<file path="src/rtl/seg7_scan_capture.sv">
// seg7_scan_capture: filters the multiplexed anode/segment lines, decodes each stable digit back to hex and tracks frame/scan health.
module seg7_scan_capture #(
  parameter int STABLE_CYC  = 4,
  parameter int TIMEOUT_CYC = 100000
) (
  input  logic        clk,
  input  logic        rst_n,
  input  logic [3:0]  an,
  input  logic [6:0]  seg,
  output logic [15:0] digits,
  output logic [3:0]  digit_vld,
  output logic [3:0]  digit_blank,
  output logic        pat_err,
  output logic        frame_done,
  output logic        scan_lost
);
  localparam int TW = $clog2(TIMEOUT_CYC);
  // Active-high gfedcba glyphs, entry k at bits [7k+:7]
  localparam logic [111:0] LUT = {7'h71, 7'h79, 7'h5E, 7'h39, 7'h7C, 7'h77, 7'h6F, 7'h7F,
                                  7'h07, 7'h7D, 7'h6D, 7'h66, 7'h4F, 7'h5B, 7'h06, 7'h3F};
  logic [10:0]   samp;
  logic [7:0]    stab_cnt;
  logic          armed;
  logic [3:0]    frame_mask;
  logic [TW-1:0] to_cnt;
  logic          cap, hit, blank;
  logic [3:0]    nib, sel, mask_nx;
  logic [1:0]    idx;
  logic [6:0]    pat;
  always_comb begin
    pat = ~samp[6:0];
    sel = ~samp[10:7];
    cap = stab_cnt == 8'(STABLE_CYC - 1) && armed && $onehot(sel);
    idx = 2'd0;
    for (int k = 0; k < 4; k++) if (sel[k]) idx = 2'(k);
    hit = 1'b0;
    nib = 4'd0;
    for (int k = 0; k < 16; k++)
      if (pat == LUT[7*k +: 7]) begin
        hit = 1'b1;
        nib = 4'(k);
      end
    blank   = pat == 7'd0;
    mask_nx = frame_mask | sel;
  end
  always_ff @(posedge clk or negedge rst_n) begin
    if (!rst_n) begin
      samp        <= '1;
      stab_cnt    <= '0;
      armed       <= 1'b1;
      frame_mask  <= '0;
      to_cnt      <= '0;
      digits      <= '0;
      digit_vld   <= '0;
      digit_blank <= '0;
      pat_err     <= 1'b0;
      frame_done  <= 1'b0;
      scan_lost   <= 1'b0;
    end else begin
      pat_err    <= 1'b0;
      frame_done <= 1'b0;
      if (cap) begin
        armed       <= 1'b0;
        to_cnt      <= '0;
        scan_lost   <= 1'b0;
        if (hit) digits[{idx, 2'b00} +: 4] <= nib;
        digit_vld[idx]   <= hit;
        digit_blank[idx] <= blank;
        pat_err          <= !hit && !blank;
        frame_mask       <= mask_nx == 4'hF ? 4'h0 : mask_nx;
        frame_done       <= mask_nx == 4'hF;
      end else if (to_cnt == TW'(TIMEOUT_CYC - 1)) begin
        scan_lost  <= 1'b1;
        digit_vld  <= '0;
        frame_mask <= '0;
      end else begin
        to_cnt <= to_cnt + 1'b1;
      end
      // A changed input opens a new window, re-arming even on a capture edge
      samp <= {an, seg};
      if ({an, seg} == samp) begin
        if (stab_cnt != 8'(STABLE_CYC - 1)) stab_cnt <= stab_cnt + 8'd1;
      end else begin
        stab_cnt <= '0;
        armed    <= 1'b1;
      end
    end
  end
endmodule

</file>
<file path="config.mk">
export PLATFORM = ihp-sg13g2
export DESIGN_NAME = seg7_scan_capture
export DESIGN_NICKNAME = d
export VERILOG_FILES = /design/src/rtl/seg7_scan_capture.sv
export SDC_FILE = /design/constraint.sdc
export NUM_CORES = 1
export LEC_CHECK = 0
export BUFFER_PORTS_ARGS = -buffer_cell sg13g2_buf_2
export CORE_MARGIN = 17
export CORE_UTILIZATION = 32
export CTS_BUF_LIST = sg13g2_buf_4 sg13g2_buf_8 sg13g2_buf_16
export DETAILED_ROUTE_END_ITERATION = 16
export MAX_ROUTING_LAYER = Metal4
export PLACE_DENSITY = 0.48
export SYNTH_ARGS = -nofsm -noshare
export SYNTH_HDL_FRONTEND = slang
export SYNTH_SLANG_ARGS = --single-unit
</file>
<file path="constraint.sdc">
create_clock -name clk -period 3.6 [get_ports clk]
set_input_delay 0.72 -clock clk [delete_from_list [all_inputs] [get_ports clk]]
set_output_delay 0.72 -clock clk [all_outputs]
set_load 0.01 [all_outputs]
</file>
==> key figures <==
Global routing
  • Initial antenna violation count: 0
  • First-pass GRT wire length: ~18 mm
  • Vias in the first global route: between 2000 and 3000
  • GRT Overall Usage: between 7 and 8%
  • Largest net degree at the start of global routing: 17
  • Gr ovfl total: 0

Finish
  • Antenna cells: 0
  • Core Util, Final: between 30% and 40%
  • Leading cell types in the layout, fill and taps excluded: 68 x dfrbpq_1, 48 x inv_1, 39 x buf_2, 33 x nor2_1, 28 x nand2_1
  • Commonest non-fill, non-tap cell in the layout: dfrbpq_1
  • Syn-to-layout area delta: 19.88%
  • Share of cells above drive strength 1: approximately an eighth
  • Fin nets: about 440

Pwr
  • Maximum vdd drop: around 0.0028 V
  • Clock Power Share: between 40 and 50%
  • Internal cell power: between 0.0015 and 0.002 W
  • Combinational power share: 2.5%
  • PD cells: 276.3 nW/um^2
  • Register share of total power: approximately half
  • Power, Total: between 0.002 and 0.0025 W
  • Pleak: approximately 760 nW
  • Switching Share: between 15 and 20%
  • Switching pwr: between 0.0003 and 0.0004 W

Route
  • Via count: 2688
  • Router iterations before antenna repair: 4
  • Remaining DRCs: 0
  • DRT iter0 DRCs: between 100 and 150
  • WL final: 11.23 mm
  • DR vias/cell: 6.109
  • Metal3 Wirelength: about 5.3 mm
  • Number of nets with antenna violations after routing: 0
  • Metal2 Wirelength: between 5 and 6 mm
  • Routed wire length per instance: ~26 um
  • Metal4 WL: between 70 and 80 um

Placement
  • Dpl hpwl: around 8.6 mm
  • Placer Congestion: approximately 0.65
  • DP Worst Slack: about 1.8 ns
  • Port Buffers: 39

Clock tree
  • Post_cts resized: 0
  • Num CTS Buffers: 17
  • Hold_buf cts: 0
  • CTS tree: built
  • Worst-Skew Late Latency: approximately 0.46 ns
  • Clock Sink Count: 68
  • Clk buf depth: 2
  • CTS clk-pin slew, worst paths: 0.04 ns
  • Setup bufs post-CTS: 0
  • CTS root buf: buf_4
  • Htree depth: 4

Critical path
  • Crit Reg-Reg Startpoint: samp[1]$_DFF_PN1_
  • Type of origin of the critical path: flop
  • Critical path data required time: 3.94 ns
  • Arrival time worst endpoint: about 2.2 ns
  • Critical Path End Type: flop
  • Worst Setup SP: samp[1]$_DFF_PN1_
  • Worst Path Max Fanout: 8
  • WS Path Type: reg2reg

Logic synthesis
  • Synthesized Nets: around 380
  • Yosys top cell by area: dfrbpq_1
  • Cells after Synth: roughly 360
  • Ys Warns: 1
  • Yosys cell types: 27
  • Sequential fraction of the synthesis area: a little over half
  • Seq cells post-synth: between 60 and 70
  • Post-Syn Area: just over 6000 um^2
  • Top-area cell type share of the netlist area: between 50% and 60%
  • Syn_area_per_cell: roughly 17 um^2
  • Dominant cells by area after synthesis: dfrbpq_1 54%, xnor2_1 4.7%, nor2_1 3.9%

STA
  • # setup viols final: 0
  • Max-fanout violation count: 1
  • Final min period: about 1.9 ns
  • Slew margin rel.: between 80% and 90%
  • Fmax: between 500 and 600 MHz
  • Setup ws final: 1.742 ns
  • Hold Fails Final Rpt: 0
  • Sum Neg Setup Slack: 0 ns
  • Max Slew Vio Count: 0
  • Clk_skew: between 0.002 and 0.0025 ns
  • Worst-margin pin slew: 0.3786 ns
  • Tcrit/Tclk final: between 50% and 60%
  • RSZ-0062 raised after global routing: false

Die
  • Die Ht: 172.8 um
  • Core Footprint: around 19000 um^2
  • Row count: 36
  • Initial Util: 32.75%
  • # IOs: 40
  • Die Span X: approximately 170 um
  • Tapcells: 0
  • Die Area: 29850 um^2

Status
  • Outcome: complete, but fails checks
  • Failing checks: max-fanout violations

Run
  • Number of max-cap violations: 0

Min path
  • Hold Startpoint: digits[1]$_DFFE_PN0P_
  • Worst min path class: reg2reg
[cell usage after synthesis]
library cell	n
buf_1	9
and4_1	1
nor3_1	12
nand3b_1	6
nor2_1	33
or3_1	3
a22oi_1	10
nor4_1	10
and2_1	14
a21o_1	5
nand3_1	13
mux2_1	10
or4_1	6
a21oi_1	19
nand2_1	28
xnor2_1	20
inv_1	36
nor4_2	1
o21ai_1	23
nor2b_1	3
or2_1	4
and3_1	3
nand2b_1	3
nand4_1	7
buf_2	4
dfrbpq_1	68
xor2_1	11
[cell families after synthesis]
kind of cell / count (synthesis) / synth area share [%]
multiplexers: 10 / 2.945
XOR/XNOR: 31 / 7.303
flip-flops: 68 / 54.07
buffers and inverters: 49 / 4.830
AO/OA/AOI/OAI: 57 / 8.976
AND/OR/NAND/NOR: 147 / 21.88
[power groups by stage]
stage | Sequential, W | Clock [W] | Combinational (W)
6_report | 0.00102 | 0.000965 | 0.0000513
5_1_grt | 0.00102 | 0.00102 | 0.0000580
3_3_place_gp | 0.00104 | 0 | 0.0000514
4_1_cts | 0.00102 | 0.000984 | 0.0000517
3_5_place_dp | 0.00104 | 0 | 0.0000514
2_1_floorplan | 0.00103 | 0 | 0.0000293
[path summary, 6_finish.rpt]
path	to	slack, ns	cells after the start
max in group asynchronous	stab_cnt[2]$_DFFE_PN0P_	2.36	4
min in group asynchronous	digits[2]$_DFFE_PN0P_	0.49	1
setup reg to reg	digits[12]$_DFFE_PN0P_	1.74	8
hold / removal	digits[1]$_DFFE_PN0P_	0.29	2
hold reg to reg	digits[1]$_DFFE_PN0P_	0.29	2
setup / recovery	digits[12]$_DFFE_PN0P_	1.74	8
[worst max-delay path, stage by stage, from the launching register on]
cell	delay (ns)
dfrbpq_1	0.23
buf_1	0.19
or2_1	0.14
a21oi_1	0.08
o21ai_1	0.18
nand3_1	0.22
buf_1	0.18
o21ai_1	0.30
mux2_1	0.23
[layout make-up]
cell class              instances  area [um^2]
fillers                      1179        11430
clock buffers                  17        740.3
flip-flops and latches         68         3331
clock inverters                12        65.32
multi-input cells             245         2533
repair buffers                 62        520.7
inverters                      36        196.0
[routing by layer]
layer / track usage, % / part of all wire (%) / up-vias
Metal1: - / - / 1433
Metal2: 13.20 / 52 / 1238
Metal3: 9.440 / 48 / 17
Metal4: 0 / 0.70 / 0
Metal5: - / 0 / -
[flip-flops by register name, indices dropped and copies added (netlist names)]
name / count
frame_mask: 4
to_cnt: 17
scan_lost: 1
digit_vld: 4
frame_done: 1
digit_blank: 4
digits: 16
armed: 1
samp: 11
stab_cnt: 8
pat_err: 1
[per-stage QoR]
step / hold slack (ns) / cells / area, um^2
2_1_floorplan: 0.2626 / 362 / 6162
3_3_place_gp: 0.2779 / 411 / 6581
3_5_place_dp: 0.2802 / 411 / 6581
4_1_cts: 0.2899 / 440 / 7386
5_1_grt: 0.3053 / 440 / 7386
6_report: 0.2901 / 440 / 7386
Note: power is estimated with default switching activity, not from simulation.
